--- src/rtl/matrix_reader_pkg.sv ---
// ---------------------------------------------------------------------------
// matrix_reader_pkg
// Shared definitions for the matrix streaming reader:
//   state_t    - reader FSM states (IDLE, READ, DRAIN)
//   BUF_DEPTH  - depth of the output element buffer
//   addrWidth  - width of a row/column index, never less than one bit
// ---------------------------------------------------------------------------
package matrix_reader_pkg;

  typedef enum logic [1:0] {
    IDLE  = 2'd0,
    READ  = 2'd1,
    DRAIN = 2'd2
  } state_t;

  localparam int BUF_DEPTH = 2;

  // A dimension of size 1 still needs a one-bit index so that the ports
  // never collapse to zero width.
  function automatic int addrWidth(input int n);
    return (n > 1) ? $clog2(n) : 1;
  endfunction

endpackage

--- src/rtl/rd_fifo2.sv ---
// ---------------------------------------------------------------------------
// rd_fifo2
// Two-entry first-word-fall-through buffer holding captured RAM elements
// (data plus their coordinate/last tags) until downstream accepts them.
// Ports:
//   i_clk, i_rst_n  clock, asynchronous active-low reset (empties the buffer)
//   i_push, i_data  write one entry
//   i_pop           remove the head entry
//   o_data          head entry, valid whenever o_empty is low
//   o_full, o_empty occupancy flags
// ---------------------------------------------------------------------------
module rd_fifo2 import matrix_reader_pkg::*; #(
  parameter int WIDTH = 8
) (
  input  logic             i_clk,
  input  logic             i_rst_n,
  input  logic             i_push,
  input  logic             i_pop,
  input  logic [WIDTH-1:0] i_data,
  output logic [WIDTH-1:0] o_data,
  output logic             o_full,
  output logic             o_empty
);

  logic [WIDTH-1:0] r_mem [BUF_DEPTH];
  logic             r_wrPtr;
  logic             r_rdPtr;
  logic [1:0]       r_count;
  logic             w_doPush;
  logic             w_doPop;

  // A push into a full buffer is only legal when the head leaves in the
  // same cycle; a pop of an empty buffer is dropped.
  assign w_doPush = i_push && (!o_full || i_pop);
  assign w_doPop  = i_pop && !o_empty;

  assign o_full  = (r_count == 2'(BUF_DEPTH));
  assign o_empty = (r_count == 2'd0);
  assign o_data  = r_mem[r_rdPtr];

  // Storage and pointers; with two entries the pointers are single bits
  // that simply toggle. Reset clears the entries so the head reads as zero.
  always_ff @(posedge i_clk or negedge i_rst_n) begin
    if (!i_rst_n) begin
      for (int i = 0; i < BUF_DEPTH; i++) begin
        r_mem[i] <= '0;
      end
      r_wrPtr <= 1'b0;
      r_rdPtr <= 1'b0;
      r_count <= 2'd0;
    end else begin
      if (w_doPush) begin
        r_mem[r_wrPtr] <= i_data;
        r_wrPtr        <= ~r_wrPtr;
      end
      if (w_doPop) begin
        r_rdPtr <= ~r_rdPtr;
      end
      r_count <= r_count + 2'(w_doPush) - 2'(w_doPop);
    end
  end

endmodule

--- src/rtl/matrix_reader.sv ---
// ---------------------------------------------------------------------------
// matrix_reader
// Streams a ROWS x COLS matrix out of a synchronous-read RAM in row-major or
// column-major order over a valid/ready interface.
// Ports:
//   clk, rst_n          clock, asynchronous active-low reset
//   start, col_major    one-cycle request and its scan order
//   busy, done          activity flag and end-of-matrix pulse
//   r_row, r_col        RAM read address (data returns one clock later)
//   rd_data             RAM read data
//   m_valid, m_ready    output handshake
//   m_data, m_row/col   element value and its coordinates
//   m_last_line, m_last end of current row/column, end of matrix
// ---------------------------------------------------------------------------
module matrix_reader import matrix_reader_pkg::*; #(
  parameter  int DATA_WIDTH = 8,
  parameter  int ROWS       = 8,
  parameter  int COLS       = 8,
  localparam int RW         = addrWidth(ROWS),
  localparam int CW         = addrWidth(COLS)
) (
  input  logic                  clk,
  input  logic                  rst_n,
  input  logic                  start,
  input  logic                  col_major,
  output logic                  busy,
  output logic                  done,
  output logic [RW-1:0]         r_row,
  output logic [CW-1:0]         r_col,
  input  logic [DATA_WIDTH-1:0] rd_data,
  output logic                  m_valid,
  input  logic                  m_ready,
  output logic [DATA_WIDTH-1:0] m_data,
  output logic [RW-1:0]         m_row,
  output logic [CW-1:0]         m_col,
  output logic                  m_last_line,
  output logic                  m_last
);

  localparam int EW = DATA_WIDTH + RW + CW + 2;

  state_t          r_state;
  logic            r_busy;
  logic            r_done;
  logic            r_donePend;
  logic            r_colMajor;
  logic            r_dValid;
  logic [RW-1:0]   r_dRow;
  logic [CW-1:0]   r_dCol;
  logic            r_dLastLine;
  logic            r_dLast;

  logic            w_rowEnd;
  logic            w_colEnd;
  logic            w_issue;
  logic            w_pop;
  logic            w_full;
  logic            w_empty;
  logic [1:0]      w_occ;
  logic [1:0]      w_credit;
  logic [EW-1:0]   w_pushData;
  logic [EW-1:0]   w_head;
  logic            w_headLastLine;
  logic            w_headLast;

  assign w_rowEnd = (r_row == RW'(ROWS - 1));
  assign w_colEnd = (r_col == CW'(COLS - 1));

  assign w_pop = m_valid && m_ready;
  assign w_occ = w_full ? 2'd2 : (w_empty ? 2'd0 : 2'd1);

  // Occupancy is counted after this cycle's pop so that a steady stream
  // with m_ready high keeps one element in each stage and never bubbles,
  // while a sudden stall can still land every in-flight read in the buffer.
  assign w_credit = w_occ - 2'(w_pop) + 2'(r_dValid);
  assign w_issue  = (r_state == READ) && (w_credit < 2'(BUF_DEPTH));

  assign w_pushData = {rd_data, r_dRow, r_dCol, r_dLastLine, r_dLast};
  assign {m_data, m_row, m_col, w_headLastLine, w_headLast} = w_head;

  assign m_valid     = !w_empty;
  assign m_last_line = m_valid && w_headLastLine;
  assign m_last      = m_valid && w_headLast;
  assign busy        = r_busy;
  assign done        = r_done;

  // Control FSM and address counters. The address registers drive the RAM
  // directly; advancing them is what "issuing" a read means. done follows
  // the final handshake by one cycle, and busy stays up until then so a
  // start in that gap is also ignored.
  always_ff @(posedge clk or negedge rst_n) begin
    if (!rst_n) begin
      r_state    <= IDLE;
      r_busy     <= 1'b0;
      r_done     <= 1'b0;
      r_donePend <= 1'b0;
      r_colMajor <= 1'b0;
      r_row      <= '0;
      r_col      <= '0;
    end else begin
      r_done <= 1'b0;
      case (r_state)
        IDLE: begin
          if (r_donePend) begin
            r_done     <= 1'b1;
            r_busy     <= 1'b0;
            r_donePend <= 1'b0;
          end else if (start && !r_busy) begin
            r_state    <= READ;
            r_busy     <= 1'b1;
            r_colMajor <= col_major;
            r_row      <= '0;
            r_col      <= '0;
          end
        end
        READ: begin
          if (w_issue) begin
            if (r_colMajor) begin
              if (w_rowEnd) begin
                r_row <= '0;
                r_col <= w_colEnd ? '0 : r_col + CW'(1);
              end else begin
                r_row <= r_row + RW'(1);
              end
            end else begin
              if (w_colEnd) begin
                r_col <= '0;
                r_row <= w_rowEnd ? '0 : r_row + RW'(1);
              end else begin
                r_col <= r_col + CW'(1);
              end
            end
            if (w_rowEnd && w_colEnd) begin
              r_state <= DRAIN;
            end
          end
        end
        DRAIN: begin
          if (w_pop && w_headLast) begin
            r_state    <= IDLE;
            r_donePend <= 1'b1;
          end
        end
        default: r_state <= IDLE;
      endcase
    end
  end

  // Read pipeline stage: remembers the coordinates and line/matrix-end tags
  // of the address the RAM sampled, so they travel with rd_data next cycle.
  always_ff @(posedge clk or negedge rst_n) begin
    if (!rst_n) begin
      r_dValid    <= 1'b0;
      r_dRow      <= '0;
      r_dCol      <= '0;
      r_dLastLine <= 1'b0;
      r_dLast     <= 1'b0;
    end else begin
      r_dValid <= w_issue;
      if (w_issue) begin
        r_dRow      <= r_row;
        r_dCol      <= r_col;
        r_dLastLine <= r_colMajor ? w_rowEnd : w_colEnd;
        r_dLast     <= w_rowEnd && w_colEnd;
      end
    end
  end

  rd_fifo2 #(
    .WIDTH (EW)
  ) u_fifo (
    .i_clk   (clk),
    .i_rst_n (rst_n),
    .i_push  (r_dValid),
    .i_pop   (w_pop),
    .i_data  (w_pushData),
    .o_data  (w_head),
    .o_full  (w_full),
    .o_empty (w_empty)
  );

endmodule

--- config.mk ---
export PLATFORM = asap7
export DESIGN_NAME = matrix_reader
export DESIGN_NICKNAME = d
export VERILOG_FILES = /design/src/rtl/matrix_reader_pkg.sv /design/src/rtl/rd_fifo2.sv /design/src/rtl/matrix_reader.sv
export SDC_FILE = /design/constraint.sdc
export NUM_CORES = 1
export LEC_CHECK = 0
export CORE_ASPECT_RATIO = 1.1
export CORE_MARGIN = 3
export CORE_UTILIZATION = 45
export CORNER = BC
export CTS_CLUSTER_SIZE = 16
export DETAILED_ROUTE_END_ITERATION = 16
export DONT_BUFFER_PORTS = 1
export PLACE_DENSITY = 0.66
export REMOVE_ABC_BUFFERS = 1
export SETUP_SLACK_MARGIN = 15.0
export SYNTH_ARGS = -nofsm -noshare
export SYNTH_HDL_FRONTEND = slang
export SYNTH_HIERARCHICAL = 1
export SYNTH_MINIMUM_KEEP_SIZE = 0
export SYNTH_SLANG_ARGS = --single-unit
--- constraint.sdc ---
# times in ps, capacitances in fF
create_clock -name clk -period 290 [get_ports clk]
set_input_delay 14.5 -clock clk [delete_from_list [all_inputs] [get_ports clk]]
set_output_delay 14.5 -clock clk [all_outputs]
set_load 5 [all_outputs]
--- asap7_excerpts/config.mk ---
# Excerpt of asap7/config.mk
# A value set with ?= is a default, which the design's own settings replace.
export DONT_USE_CELLS          = *x1p*_ASAP7* *xp*_ASAP7*
export DONT_USE_CELLS          += SDF* ICG*
export PLACE_DENSITY ?= 0.60
export MIN_ROUTING_LAYER       ?= M2
export MIN_CLK_ROUTING_LAYER   ?= M4
export MAX_ROUTING_LAYER       ?= M7
--- asap7_excerpts/tech.lef ---
# Excerpt of asap7/lef/asap7_tech_1x_201209.lef
LAYER M1
  TYPE ROUTING ;
  DIRECTION VERTICAL ;
  PITCH 0.036 ;
  WIDTH 0.018 ;
END M1
LAYER M2
  TYPE ROUTING ;
  DIRECTION HORIZONTAL ;
  WIDTH 0.018 ;
  PITCH 0.045 0.036 ;
END M2
LAYER M3
  TYPE ROUTING ;
  DIRECTION VERTICAL ;
  PITCH 0.036 ;
  WIDTH 0.018 ;
END M3
LAYER M4
  TYPE ROUTING ;
  DIRECTION HORIZONTAL ;
  PITCH 0.048 ;
  WIDTH 0.024 ;
END M4
LAYER M5
  TYPE ROUTING ;
  DIRECTION VERTICAL ;
  PITCH 0.048 ;
  WIDTH 0.024 ;
END M5
LAYER M6
  TYPE ROUTING ;
  DIRECTION HORIZONTAL ;
  PITCH 0.064 ;
  WIDTH 0.032 ;
END M6
LAYER M7
  TYPE ROUTING ;
  DIRECTION VERTICAL ;
  PITCH 0.064 ;
  WIDTH 0.032 ;
  TYPE ROUTING ;
  DIRECTION VERTICAL ;
END M7
# Excerpt of asap7/lef/asap7sc7p5t_28_R_1x_220121a.lef
SITE asap7sc7p5t
  CLASS CORE ;
  SIZE 0.054 BY 0.270 ;
END asap7sc7p5t
--- asap7_excerpts/setRC.tcl ---
# Excerpt of asap7/setRC.tcl
# kohm/um and fF/um, for estimates until the routed wires are extracted.
set_layer_rc -layer M2 -resistance 4.62311E-02 -capacitance 1.84542E-01
set_layer_rc -layer M3 -resistance 3.63251E-02 -capacitance 1.53955E-01
set_layer_rc -layer M4 -resistance 2.03083E-02 -capacitance 1.89434E-01
set_layer_rc -layer M5 -resistance 1.93005E-02 -capacitance 1.71593E-01
set_layer_rc -layer M6 -resistance 1.18619E-02 -capacitance 1.76146E-01
set_layer_rc -layer M7 -resistance 1.25311E-02 -capacitance 1.47030E-01
set_wire_rc -signal -resistance 3.23151E-02 -capacitance 1.73323E-01
set_wire_rc -clock -resistance 5.13971E-02 -capacitance 1.44549E-01
--- asap7_excerpts/cells.lib ---
/* Excerpt of the cell library that the flow read, with its values unchanged. Cells: for some kinds
   of gate, the type with the most instances after synthesis (run 1). It also covers part of the
   worst setup path after layout (run 1). Delay tables are given for some arcs of that path, cut to
   the rows and columns near its slews and loads. Where several tables fit an arc's edges, the
   slowest sets its delay; tables that set no delay on this path are left out. Further tables are
   examples, with their first few index points only. All files have the units and conditions of the
   first. Other cells, attributes and tables are omitted. */
/* asap7/lib/NLDM/asap7sc7p5t_INVBUF_RVT_FF_nldm_220122.lib.gz */
library (asap7sc7p5t_INVBUF_RVT_FF_nldm_211120) {
  delay_model : table_lookup;
  capacitive_load_unit (1,ff);
  leakage_power_unit : "1pW";
  time_unit : "1ps";
  voltage_unit : "1V";
  input_threshold_pct_fall : 50;
  input_threshold_pct_rise : 50;
  nom_temperature : 0;
  nom_voltage : 0.77;
  output_threshold_pct_fall : 50;
  output_threshold_pct_rise : 50;
  slew_lower_threshold_pct_fall : 10;
  slew_lower_threshold_pct_rise : 10;
  slew_upper_threshold_pct_fall : 90;
  slew_upper_threshold_pct_rise : 90;
  operating_conditions (PVT_0P77V_0C) {
    process : 1;
    temperature : 0;
    voltage : 0.77;
  }
  lu_table_template (delay_template_7x7_x1) {
    variable_1 : input_net_transition;
    variable_2 : total_output_net_capacitance;
  }
  cell (BUFx2_ASAP7_75t_R) {
    area : 0.0729;
    pin (Y) {
      direction : output;
      function : "A";
      timing () {
        related_pin : "A";
        timing_sense : positive_unate;
        timing_type : combinational;
        cell_rise (delay_template_7x7_x1) {
          index_1 ("5, 10, 20");
          index_2 ("1.44, 2.88, 5.76");
          values ( \
            "12.833, 15.1458, 19.2469", \
            "14.375, 16.6819, 20.7855", \
            "17.1077, 19.4002, 23.4934" \
          );
        }
      }
    }
    pin (A) {
      direction : input;
      capacitance : 0.577042;
      rise_capacitance : 0.577042;
      fall_capacitance : 0.576706;
    }
  }
  cell (INVx1_ASAP7_75t_R) {
    area : 0.04374;
    leakage_power () {
      value : 32.6162;
    }
    pin (Y) {
      direction : output;
      function : "!A";
      timing () {
        related_pin : "A";
        timing_sense : negative_unate;
        timing_type : combinational;
        cell_fall (delay_template_7x7_x1) {
          index_1 ("10, 20");
          index_2 ("1.44, 2.88, 5.76");
          values ( \
            "7.93671, 11.3697, 17.9746", \
            "10.1602, 14.3589, 21.2492" \
          );
        }
      }
    }
    pin (A) {
      direction : input;
      capacitance : 0.683716;
      rise_capacitance : 0.683678;
      fall_capacitance : 0.683716;
    }
  }
}
/* asap7/lib/NLDM/asap7sc7p5t_OA_RVT_FF_nldm_211120.lib.gz */
library (asap7sc7p5t_OA_RVT_FF_nldm_211120) {
  lu_table_template (delay_template_7x7_x1) {
    variable_1 : input_net_transition;
    variable_2 : total_output_net_capacitance;
  }
  power_lut_template (power_template_7x7_x1) {
    variable_1 : input_transition_time;
    variable_2 : total_output_net_capacitance;
  }
  cell (OA21x2_ASAP7_75t_R) {
    area : 0.10206;
    leakage_power () {
      value : 118.393;
    }
    pin (Y) {
      direction : output;
      function : "(A1 * B) + (A2 * B)";
      timing () {
        related_pin : "B";
        timing_sense : positive_unate;
        timing_type : combinational;
        when : "(A1 * !A2)";
        cell_rise (delay_template_7x7_x1) {
          index_1 ("10, 20");
          index_2 ("1.44, 2.88");
          values ( \
            "17.1387, 19.688", \
            "18.9316, 21.4773" \
          );
        }
      }
      internal_power () {
        related_pin : "B";
        when : "(!A1 * A2)";
        rise_power (power_template_7x7_x1) {
          index_1 ("5, 10");
          index_2 ("1.44, 2.88, 5.76");
          values ( \
            "0.2211, 0.231332, 0.242734", \
            "0.215092, 0.224645, 0.236653" \
          );
        }
      }
    }
    pin (A1) {
      direction : input;
      capacitance : 0.618357;
      rise_capacitance : 0.61012;
      fall_capacitance : 0.618357;
    }
    pin (A2) {
      direction : input;
      capacitance : 0.64849;
      rise_capacitance : 0.64849;
      fall_capacitance : 0.648421;
    }
    pin (B) {
      direction : input;
      capacitance : 0.636321;
      rise_capacitance : 0.636321;
      fall_capacitance : 0.629252;
    }
  }
}
/* asap7/lib/NLDM/asap7sc7p5t_SIMPLE_RVT_FF_nldm_211120.lib.gz */
library (asap7sc7p5t_SIMPLE_RVT_FF_nldm_250407) {
  lu_table_template (delay_template_7x7) {
    variable_1 : input_net_transition;
    variable_2 : total_output_net_capacitance;
  }
  cell (NAND2x1_ASAP7_75t_R) {
    area : 0.08748;
    cell_leakage_power : 73.0228;
    leakage_power () {
      value : 73.0228;
    }
    pin (Y) {
      direction : output;
      function : "(!A) + (!B)";
      timing () {
        related_pin : "B";
        timing_sense : negative_unate;
        timing_type : combinational;
        cell_rise (delay_template_7x7) {
          index_1 ("10, 20, 40, 80");
          index_2 ("0.72, 1.44");
          values ( \
            "7.80387, 9.91639", \
            "10.0462, 12.84", \
            "13.3297, 16.99", \
            "18.2496, 23.0692" \
          );
        }
      }
    }
    pin (A) {
      direction : input;
      capacitance : 1.07898;
      rise_capacitance : 1.07898;
      fall_capacitance : 1.04531;
    }
    pin (B) {
      direction : input;
      capacitance : 1.08055;
      rise_capacitance : 1.07894;
      fall_capacitance : 1.08055;
    }
  }
}
/* asap7/lib/NLDM/asap7sc7p5t_SEQ_RVT_FF_nldm_220123.lib */
library (asap7sc7p5t_SEQ_RVT_FF_nldm_220123) {
  lu_table_template (delay_template_7x7) {
    variable_1 : input_net_transition;
    variable_2 : total_output_net_capacitance;
  }
  power_lut_template (passive_power_template_7x1) {
    variable_1 : input_transition_time;
  }
  cell (DFFASRHQNx1_ASAP7_75t_R) {
    area : 0.37908;
    leakage_power () {
      value : 190.671;
    }
    pin (QN) {
      direction : output;
      function : "IQN";
      timing () {
        related_pin : "CLK";
        timing_sense : non_unate;
        timing_type : rising_edge;
        cell_fall (delay_template_7x7) {
          index_1 ("5, 10, 20, 40");
          index_2 ("5.76, 11.52");
          values ( \
            "56.3899, 71.9257", \
            "57.9249, 73.4601", \
            "60.73, 76.2625", \
            "64.8754, 80.4174" \
          );
        }
      }
    }
    pin (CLK) {
      direction : input;
      capacitance : 0.503152;
      rise_capacitance : 0.503152;
      fall_capacitance : 0.502958;
      internal_power () {
        when : "(!D * !RESETN * !SETN * !QN)";
        rise_power (passive_power_template_7x1) {
          index_1 ("5, 10, 20");
          values ( \
            "0.3345, 0.32966, 0.324972" \
          );
        }
      }
    }
    pin (D) {
      direction : input;
      capacitance : 0.623429;
      rise_capacitance : 0.623429;
      fall_capacitance : 0.620511;
    }
    pin (RESETN) {
      direction : input;
      capacitance : 0.802909;
      rise_capacitance : 0.802909;
      fall_capacitance : 0.800303;
    }
    pin (SETN) {
      direction : input;
      capacitance : 1.16446;
      rise_capacitance : 1.16211;
      fall_capacitance : 1.16446;
    }
    ff (IQN,IQNN) {
      clear : "!SETN";
      clocked_on : "CLK";
      next_state : "!D";
      preset : "!RESETN";
    }
  }
}
The excerpt's cells in the synthesized netlist (run 1)
Cells by type: DFFASRHQNx1 (count 57, area 21.608 um^2); OA21x2 (count 43, area 4.389 um^2); NAND2x1 (count 42, area 3.674 um^2); INVx1 (count 41, area 1.793 um^2); BUFx2 (count 5, area 0.364 um^2); types not in the excerpt (28) (count 115, area 11.766 um^2); total (count 303, area 43.594 um^2).

Slew, load and delay along the final worst setup path (run 1)
With extracted wires. A load is pins plus wire; the timer also models wire resistance, so a delay can differ from the table's value at that load.

Path type: reg-to-reg. Launch clock arrival: 43.1 ps.

Arc by arc: DFFASRHQNx1 (arc CLK -> QN, transitions rise -> fall, wire delay to the input 0.0 ps, slew at the input 19.8 ps, load capacitance 6.01 fF, cell delay 61.2 ps, output arrival 104.2 ps); AND2x2 (arc B -> Y, transitions fall -> fall, wire delay to the input 0.3 ps, slew at the input 42.8 ps, load capacitance 2.61 fF, cell delay 25.9 ps, output arrival 130.5 ps); INVx2 (arc A -> Y, transitions fall -> rise, wire delay to the input 0.1 ps, slew at the input 11.2 ps, load capacitance 8.66 fF, cell delay 15.9 ps, output arrival 146.5 ps); AND2x2 (arc B -> Y, transitions rise -> rise, wire delay to the input 0.6 ps, slew at the input 29.4 ps, load capacitance 4.01 fF, cell delay 24.4 ps, output arrival 171.6 ps); INVx1 (arc A -> Y, transitions rise -> fall, wire delay to the input 0.3 ps, slew at the input 16.7 ps, load capacitance 3.19 fF, cell delay 14.0 ps, output arrival 185.9 ps); AO31x2 (arc A3 -> Y, transitions fall -> fall, wire delay to the input 0.1 ps, slew at the input 19.5 ps, load capacitance 14.54 fF, cell delay 33.8 ps, output arrival 219.8 ps); BUFx6f (arc A -> Y, transitions fall -> fall, wire delay to the input 1.8 ps, slew at the input 42.1 ps, load capacitance 18.70 fF, cell delay 26.7 ps, output arrival 248.3 ps); NAND2x1 (arc B -> Y, transitions fall -> rise, wire delay to the input 3.9 ps, slew at the input 25.6 ps, load capacitance 0.92 fF, cell delay 11.8 ps, output arrival 264.0 ps); OA21x2 (arc B -> Y, transitions rise -> rise, wire delay to the input 0.1 ps, slew at the input 14.8 ps, load capacitance 0.67 fF, cell delay 16.6 ps, output arrival 280.7 ps); BUFx2 (arc A -> Y, transitions rise -> rise, wire delay to the input 0.1 ps, slew at the input 6.8 ps, load capacitance 0.72 fF, cell delay 12.2 ps, output arrival 293.0 ps).

Data arrival time: 293.0 ps. Required time: 321.6 ps. Setup slack: 28.5 ps.

==> results of run 1 <==
power groups by stage:
stage	registers (mW)	logic, mW	clock network [mW]
after floorplan	0.186	0.0113	0
after global placement	0.186	0.0113	0
after detailed placement	0.186	0.0115	0
after CTS	0.181	0.0265	0.262
after global routing	0.181	0.0290	0.271
final	0.181	0.0269	0.259
final cells by class:
| class | count | area (um2) |
|---|---|---|
| fillers | 527 | 42.22 |
| flip-flops and latches | 57 | 21.61 |
| multi-input cells | 184 | 18.36 |
| repair buffers | 34 | 2.581 |
| tie cells | 57 | 2.493 |
| well taps | 74 | 2.158 |
| inverters | 45 | 2.070 |
| clock buffers | 15 | 1.837 |
layer usage:
| layer | global-route usage [%] | share of wire (%) | vias up |
|---|---|---|---|
| M3 | 7.603 | 46 | 137 |
| M5 | 1.583 | 3.8 | 0 |
| M1 | - | - | 1100 |
| M4 | 2.035 | 11 | 30 |
| M7 | 0 | 0 | - |
| M2 | 8.360 | 39 | 1577 |
| M6 | 0 | 0 | 0 |
critical path, cell delays in order, from the launching register on:
cell and delay [ps]:
DFFASRHQNx1 61, AND2x2 26, INVx2 16, AND2x2 24, INVx1 14, AO31x2 34, BUFx6f 27, NAND2x1 12
OA21x2 17, BUFx2 12
flip-flops by register name (all words and copies together) (netlist names), 2 cells and up:
signal	cells
u_fifo/r_count	2
r_dRow	3
r_state	2
r_dCol	3
r_row	3
r_col	3
u_fifo/r_mem	32
layout by cell type, fill, tap and decap left out, types with 3 or more instances in the layout:
cell | Yosys | final
DFFASRHQNx1 | 57 | 57
TIEHIx1 | 2 | 57
OA21x2 | 43 | 43
NAND2x1 | 42 | 42
INVx1 | 41 | 41
BUFx2 | 5 | 41
AND3x1 | 24 | 24
AO21x1 | 20 | 20
AND2x2 | 12 | 12
AO21x2 | 11 | 11
OR3x1 | 4 | 4
OA211x2 | 4 | 4
BUFx12 | 0 | 4
OR2x2 | 3 | 3
INVx3 | 3 | 3
OAI21x1 | 3 | 3
AO31x2 | 3 | 3
path summary, 6_finish.rpt:
path                                   startpoint          endpoint  slack, ps  cells after the start
worst min-delay path                        rst_n   u_fifo/r_mem[9]          1                      1
worst max-delay path            u_fifo/r_count[0]  u_fifo/r_mem[25]         29                      9
min in group clk                            start          r_row[2]          2                      3
worst min register to register            r_dLast           r_dLast         38                      1
worst max register to register  u_fifo/r_count[0]  u_fifo/r_mem[25]         29                      9
max in group asynchronous                   rst_n        r_donePend        246                      1
metrics by stage:
| step | utilization [%] | std cells | hold slack [ps] | cell area (um2) | setup WS (ps) |
|---|---|---|---|---|---|
| CTS | 54.68 | 465 | 0.4318 | 51.03 | 30.04 |
| global route | 54.76 | 466 | 0.1428 | 51.10 | 20.60 |
| global placement | 50.37 | 420 | 4.888 | 47.01 | 48.53 |
| detailed placement | 50.37 | 420 | 3.763 | 47.01 | 45.43 |
| finish | 54.76 | 466 | 1.020 | 51.10 | 28.53 |
| floorplan | - | 343 | -2.404 | 44.53 | 48.51 |
cells by family (layout without fill, tap and decap cells):
| logic type | after synthesis | count (layout) | synth area share, % |
|---|---|---|---|
| xor gates and xnor gates | 2 | 2 | 0.7358 |
| and+or+nand+nor | 94 | 94 | 20.10 |
| other | 2 | 57 | 0.2007 |
| buffers and inverters | 60 | 94 | 8.127 |
| AOI/OAI and AO/OA | 88 | 88 | 21.27 |
| DFF | 57 | 57 | 49.57 |
==> results.yml, run 1 <==
worst_setup_path:
  arrival_ps: 293
  worstSetupPathType: "flop to flop"
  cp-start-kind: "flop"
  cp.required_ps: 322
  worstPathMaxFanout: 19
  endpoint_kind: "flop"
power_and_ir_drop:
  switching_share_pct: 26.79
  p_seq_share_pct: 38.7
  combPwrFrac_pct: 5.8
  internal-power_uw: 341.7
  p_leak_nw: 28.06
  power_density_nw_per_um2: 9133
  clkPwrFrac_pct: 55.5
  ir_drop_mv: 3.366
  switchingPower_uw: 125.0
  total_power_uw: 466.7
drt:
  wl_m2_um: 316
  viasPerCell: 6.103
  wl_m4_um: 88
  m3_length_um: 377
  drtAntennaViolNets: 0
  initialDrtViolationCount: 76
  dr.pass1.iters: 4
  finalWirelength_um: 813
  routedWlPerCell_um: 1.745
  drc: 0
  vias: 2844
timing:
  fmax_ghz: 3.825
  period_needed_ps: 261.5
  slew-limit-headroom_pct: 40.14
  clock_skew_ps: 3.137
  tightest_slew_ps: 191.5
  finalCritPeriodShare_pct: 90.16
  tns_ps: 0
  setup_viol: 0
  rsz0062_at_grt: "false"
  hold_viol: 0
  slew_viol_final: 0
cts:
  htree_levels: 3
  cts-resized-gates: 0
  worstSkewPairLatency_ps: 44
  cts.reportedPaths.clkPinSlew_ps: 21
  numCtsBuffers: 9
  post-cts-setup-buffer-count: 0
  cts_hold_buf: 30
  clockBufferDepth: 2
  cts_root_buffer: "BUFx2"
  clock_sink_count: 57
  cts_tree: "built"
min_path:
  hold_class: "primary input to asynchronous set/reset pin"
synthesis:
  yosys.area.top_type_share_pct: 49.57
  synth_cells: 303
  synth_warnings: 33
  synthArstFlopShare_pct: 100.0
  synth_common_cells: "DFFASRHQNx1, OA21x2, NAND2x1, INVx1, AND3x1"
  syn_avg_cell_area_um2: 0.1439
  synth_ff_type: "DFFASRHQNx1"
  synth_most_common_cell: "DFFASRHQNx1"
  netlist_area_um2: 43.59
  ys_types: 33
  seq_area_frac_synth_pct: 49.57
  synth_area_leaders: "DFFASRHQNx1, OA21x2, NAND2x1"
  synth-seq-cells: 57
  yosys.area.top_type: "DFFASRHQNx1"
finish:
  drive_above_1_share_pct: 34.44
  syn2layout_area_growth_pct: 17.22
  antennaDiodeCount: 0
  num-nets-final: 401
floorplan:
  placementRows: 37
  core_um2: 93.33
  die_area_um2: 251.1
  die_h_um: 16.32
  start_util_pct: 46.71
  io_pins: 38
  die_x_um: 15.38
placed_design:
  post-dp-hpwl_um: 579.7
  gp_congestion: 0.5160
  port_buffers: 0
grt:
  grt_pass1_wl_um: 1292
  grt-ovfl-total: 0
  grt_usage_pct: 3.996
  grt_pass1_vias: 2643
  grt_max_degree: 58
status:
  status: "finished clean"
job:
  max_cap_viol_count: 0
Note: power is estimated with default switching activity, not from simulation.
==> run 2, diff against run 1 <==
--- a/config.mk
+++ b/config.mk
@@ -5,7 +5,6 @@
 export SDC_FILE = /design/constraint.sdc
 export NUM_CORES = 1
 export LEC_CHECK = 0
-export CORE_ASPECT_RATIO = 1.1
 export CORE_MARGIN = 3
 export CORE_UTILIZATION = 45
 export CORNER = BC
==> results.yml, run 2 (synthesized netlist as in run 1, its figures left out) <==
power_and_ir_drop:
  switching_share_pct: 32.24
  power_density_nw_per_um2: 8138
  ir_drop_mv: 2.269
  combPwrFrac_pct: 6.6
  p_leak_nw: 27.56
  switchingPower_uw: 133.2
  internal-power_uw: 279.9
  p_seq_share_pct: 43.7
  clkPwrFrac_pct: 49.7
timing:
  tightest_slew_ps: 189.4
  setup_viol: 0
  period_needed_ps: 261.6
  rsz0062_at_grt: "false"
  tns_ps: 0
  hold_viol: 0
  slew_viol_final: 0
  fmax_ghz: 3.822
  slew-limit-headroom_pct: 40.82
  clock_skew_ps: 3.400
  worst_slack_ps: 28.38
  finalCritPeriodShare_pct: 90.22
cts:
  cts.reportedPaths.clkPinSlew_ps: 23
  clock_sink_count: 57
  numCtsBuffers: 9
  post-cts-setup-buffer-count: 0
  clockBufferDepth: 2
  cts_root_buffer: "BUFx2"
  cts_tree: "built"
  cts-resized-gates: 0
  worstSkewPairLatency_ps: 44
  htree_levels: 3
grt:
  grt-ovfl-total: 0
  grt_pass1_wl_um: 1299
  grt_max_degree: 58
  grt_pass1_vias: 2647
  grt_usage_pct: 3.976
drt:
  viasPerCell: 6.153
  drtAntennaViolNets: 0
  finalWirelength_um: 837
  initialDrtViolationCount: 46
  vias: 2855
  routedWlPerCell_um: 1.804
  dr.pass1.iters: 3
  drc: 0
finish:
  top_register: "u_fifo/r_mem"
  largest_register_ffs: 32
  antennaDiodeCount: 0
  layout_common_cells: "DFFASRHQNx1, TIEHIx1, OA21x2"
  num-nets-final: 402
  drive_above_1_share_pct: 34.77
  syn2layout_area_growth_pct: 16.46
worst_setup_path:
  worstPathMaxFanout: 16
  cp-start-kind: "flop"
  crit_chain: "AND2x2 -> INVx2 -> AND2x2 -> INVx1 -> AO31x2 -> NAND2x1 -> OA21x2 -> BUFx2"
  cpPeakStageDelay_ps: 67
  r2r_slack_ps: 28
  endpoint_kind: "flop"
  crit_top_cell: "AND2x2"
  worstSetupPathType: "flop to flop"
  reg2reg_depth: 8
  crit_slowest_cell: "DFFASRHQNx1"
  arrival_ps: 293
  cp.required_ps: 322
status:
  status: "finished clean"
floorplan:
  die_x_um: 15.84
  core_um2: 92.36
  placementRows: 35
  start_util_pct: 47.20
  die_area_um2: 251.0
  die_h_um: 15.84
  io_pins: 38
min_path:
  holdPathStages: 4
  hold_class: "primary input to flop"
placed_design:
  place_ws_ps: 39.30
  gp_congestion: 0.5097
  post-dp-hpwl_um: 582.1
  port_buffers: 0
job:
  max_cap_viol_count: 0
[run 2: power groups by stage]
| stage | clock network, mW | registers, mW | logic, mW |
|---|---|---|---|
| after floorplan | 0 | 0.186 | 0.0113 |
| after global placement | 0 | 0.186 | 0.0114 |
| after detailed placement | 0 | 0.186 | 0.0114 |
| after CTS | 0.208 | 0.180 | 0.0267 |
| after global routing | 0.216 | 0.180 | 0.0294 |
| final | 0.206 | 0.180 | 0.0273 |
[run 2: repair_timing]
action | 4_1_cts | 5_1_grt
hold buffers | 30 | 1
hold endpoints to repair | 80 | 1
endpoints found under the setup margin | 0 | 5
[run 2: worst max-delay path: cells and delay by family, from the launching register on]
family | cells | cell delay, ps
and+or+nand+nor | 3 | 70
AOI/OAI and AO/OA | 2 | 58
DFF | 1 | 67
buffers and inverters | 3 | 48
[run 2: layout make-up]
type,count,area [um2]
clock buffer,12,1.137
clock inverter,4,0.3062
fill,503,41.60
inverter,45,2.070
multi-input combinational,185,18.59
sequential,57,21.61
tap,70,2.041
tie,57,2.493
timing repair buffer,34,2.522
[run 2: final timing paths]
check                                  start                to
setup reg to reg           u_fifo/r_count[0]  u_fifo/r_mem[31]
min in group asynchronous              rst_n  u_fifo/r_mem[26]
max in group asynchronous              rst_n        r_colMajor
setup / recovery           u_fifo/r_count[0]  u_fifo/r_mem[31]
hold / removal                    rd_data[7]  u_fifo/r_mem[15]
hold reg to reg                      r_dLast           r_dLast
[run 2: per-stage QoR]
| step | instances | utilization (%) | instance area (um2) | hold WS [ps] | total power, mW |
|---|---|---|---|---|---|
| 2_1_floorplan | 343 | - | 44.53 | -2.404 | 0.1973 |
| 3_3_place_gp | 416 | 50.70 | 46.83 | 4.850 | 0.1975 |
| 3_5_place_dp | 416 | 50.70 | 46.83 | 4.415 | 0.1976 |
| 4_1_cts | 462 | 54.63 | 50.46 | 0.2405 | 0.4147 |
| 5_1_grt | 464 | 54.96 | 50.77 | 1.234 | 0.4264 |
| 6_report | 464 | 54.96 | 50.77 | 2.956 | 0.4132 |
[run 2: per-layer routing]
layer  GRT usage [%]  routed length [um]  share of wire [%]  up-vias
M5             1.426                  29                3.5        0
M2             8.785                 345                 41     1590
M7                 0                   0                  0        -
M3             7.230                 379                 45      134
M6                 0                   0                  0        0
M4             2.082                  84                 10       25
M1                 -                   -                  -     1106
==> run 3, diff against run 2 <==
--- a/config.mk
+++ b/config.mk
@@ -11,7 +11,7 @@
 export CTS_CLUSTER_SIZE = 16
 export DETAILED_ROUTE_END_ITERATION = 16
 export DONT_BUFFER_PORTS = 1
-export PLACE_DENSITY = 0.66
+export PLACE_DENSITY = 0.68
 export REMOVE_ABC_BUFFERS = 1
 export SETUP_SLACK_MARGIN = 15.0
 export SYNTH_ARGS = -nofsm -noshare
==> constraint.sdc (replaced) <==
# times in ps, capacitances in fF
create_clock -name clk -period 220 [get_ports clk]
set_input_delay 11 -clock clk [delete_from_list [all_inputs] [get_ports clk]]
set_output_delay 11 -clock clk [all_outputs]
set_load 5 [all_outputs]
==> results.yml, run 3 (synthesized netlist as in run 1, its figures left out) <==
floorplan:
  die_x_um: 15.84
  core_um2: 92.36
  io_pins: 38
  die_h_um: 15.84
  start_util_pct: 47.20
  die_area_um2: 251.0
  placementRows: 35
cts:
  htree_levels: 3
  clock_sink_count: 57
  numCtsBuffers: 9
  worstSkewPairLatency_ps: 44
  clockBufferDepth: 2
  cts_root_buffer: "BUFx2"
  cts.reportedPaths.clkPinSlew_ps: 22
  cts_tree: "built"
timing:
  setup_viol: 0
  rsz0062_at_grt: "false"
  fmax_ghz: 4.837
  slew_viol_final: 0
  slew-limit-headroom_pct: 38.62
  period_needed_ps: 206.7
  hold_viol: 1
  finalCritPeriodShare_pct: 93.97
  tightest_slew_ps: 196.4
  worst_slack_ps: 13.27
  timing.hold.ws_ps: -0.03422
  clock_skew_ps: 3.975
grt:
  grt_pass1_wl_um: 1304
  gr-max-usage-layer: "M2"
  gr-usage-m3_pct: 7.707
  use_m2_pct: 8.628
  grt_pass1_vias: 2610
  grt_usage_pct: 4.030
  grt_max_degree: 58
  grt-ovfl-total: 0
  m4_usage_pct: 2.035
drt:
  drtAntennaViolNets: 0
  routedWlPerCell_um: 1.754
  finalWirelength_um: 833
  drc: 0
  vias: 2920
  viasPerCell: 6.147
  dr.pass1.iters: 3
  initialDrtViolationCount: 97
worst_setup_path:
  crit_chain: "AND2x2 -> INVx2 -> AND2x4 -> INVx2 -> AO31x2 -> BUFx12f -> NAND2x1 -> OA21x2"
  crit_top_cell: "INVx2"
  cp-start-kind: "flop"
  reg2reg_depth: 8
  arrival_ps: 236
  crit_buf_inv: 3
  crit_cells: 8
  cpPeakStageDelay_ps: 49
  critPathTopFamily: "simple AND/OR/NAND/NOR gates"
  worstSetupPathType: "flop to flop"
  worstPathMaxFanout: 32
  crit_slowest_cell: "DFFASRHQNx1"
  cp.required_ps: 249
  endpoint_kind: "flop"
finish:
  n_fill_cell: 490
  antennaDiodeCount: 0
  drive_above_1_share_pct: 38.02
  syn2layout_area_growth_pct: 20.30
  layout_common_cells: "DFFASRHQNx1, TIEHIx1, OA21x2"
  finalNonFillerCells: 475
  num-nets-final: 414
  top_register: "u_fifo/r_mem"
  largest_register_ffs: 32
min_path:
  hold_class: "primary input to asynchronous set/reset pin"
placed_design:
  port_buffers: 0
  post-dp-hpwl_um: 579.3
  place_ws_ps: 7.005
  dp_cells: 419
  gp_congestion: 0.5055
power_and_ir_drop:
  total_power_uw: 574.6
  power_density_nw_per_um2: 10960
  p_leak_nw: 30.12
  ir_drop_mv: 4.734
status:
  violations: "hold timing"
  status: "finished with violations"
job:
  max_cap_viol_count: 0
-- run 3: changes by cell type in the layout (fill, tap and decap cells not counted), moves of 2 or more --
| cell | previous run | this run |
|---|---|---|
| INVx3 | 6 | 3 |
| NAND2x2 | 1 | 5 |
| INVx1 | 41 | 39 |
| INVx2 | 1 | 3 |
| BUFx3 | 3 | 11 |
| NAND2x1 | 42 | 39 |
-- run 3: report_power, final --
| part | switching [mW] | internal [mW] |
|---|---|---|
| clock network | 0.137 | 0.163 |
| registers | 0.00252 | 0.235 |
| logic | 0.0227 | 0.0135 |
-- run 3: routing by layer --
layer | share of wire (%) | wire length, um
M7 | 0 | 0
M6 | 0 | 0
M5 | 3.0 | 25
M4 | 11 | 88
M3 | 47 | 390
M2 | 39 | 329
-- run 3: worst register-to-register path: stages, from the launching register on --
cell and delay [ps]:
DFFASRHQNx1 49, AND2x2 23, INVx2 9, AND2x4 17, INVx2 9, AO31x2 19, BUFx12f 16, NAND2x1 34
OA21x2 17
-- run 3: path summary, 6_finish.rpt --
kind | endpoint | startpoint | slack (ps)
min in group clk | u_fifo/r_mem[9] | rd_data[1] | 2
worst max register to register | u_fifo/r_mem[20] | u_fifo/r_count[1] | 13
worst max-delay path | u_fifo/r_mem[20] | u_fifo/r_count[1] | 13
worst min register to register | r_dLast | r_dLast | 39
worst min-delay path | r_state[1] | rst_n | -0.03
max in group asynchronous | u_fifo/r_mem[12] | rst_n | 174
-- run 3: area by class of cell --
type / count / area [um2] / share of cell area (%)
flip-flops and latches: 57 / 21.61 / 41.20
multi-input cells: 185 / 18.75 / 35.75
repair buffers: 46 / 3.820 / 7.284
tie cells: 57 / 2.493 / 4.754
inverters: 45 / 2.114 / 4.031
well taps: 70 / 2.041 / 3.892
clock buffers: 14 / 1.545 / 2.947
clock inverters: 1 / 0.07290 / 0.1390
-- run 3: repair_timing --
item	in CTS	in global routing
endpoints found under the hold margin	85	3
endpoints found under the setup margin	24	38
setup buffers	1	7
pin swaps	1	2
hold buffers	30	2
gates resized for setup	6	7
gates cloned	0	1
-- run 3: stage by stage --
step	cell area, um2	util (%)	setup TNS (ps)	hold slack [ps]
floorplan	44.53	-	-482.2	-5.904
global placement	47.15	51.05	0	3.073
detailed placement	47.15	51.05	0	2.826
CTS	51.18	55.41	0	0.3361
global route	52.44	56.78	0	0.2638
finish	52.44	56.78	0	-0.03422
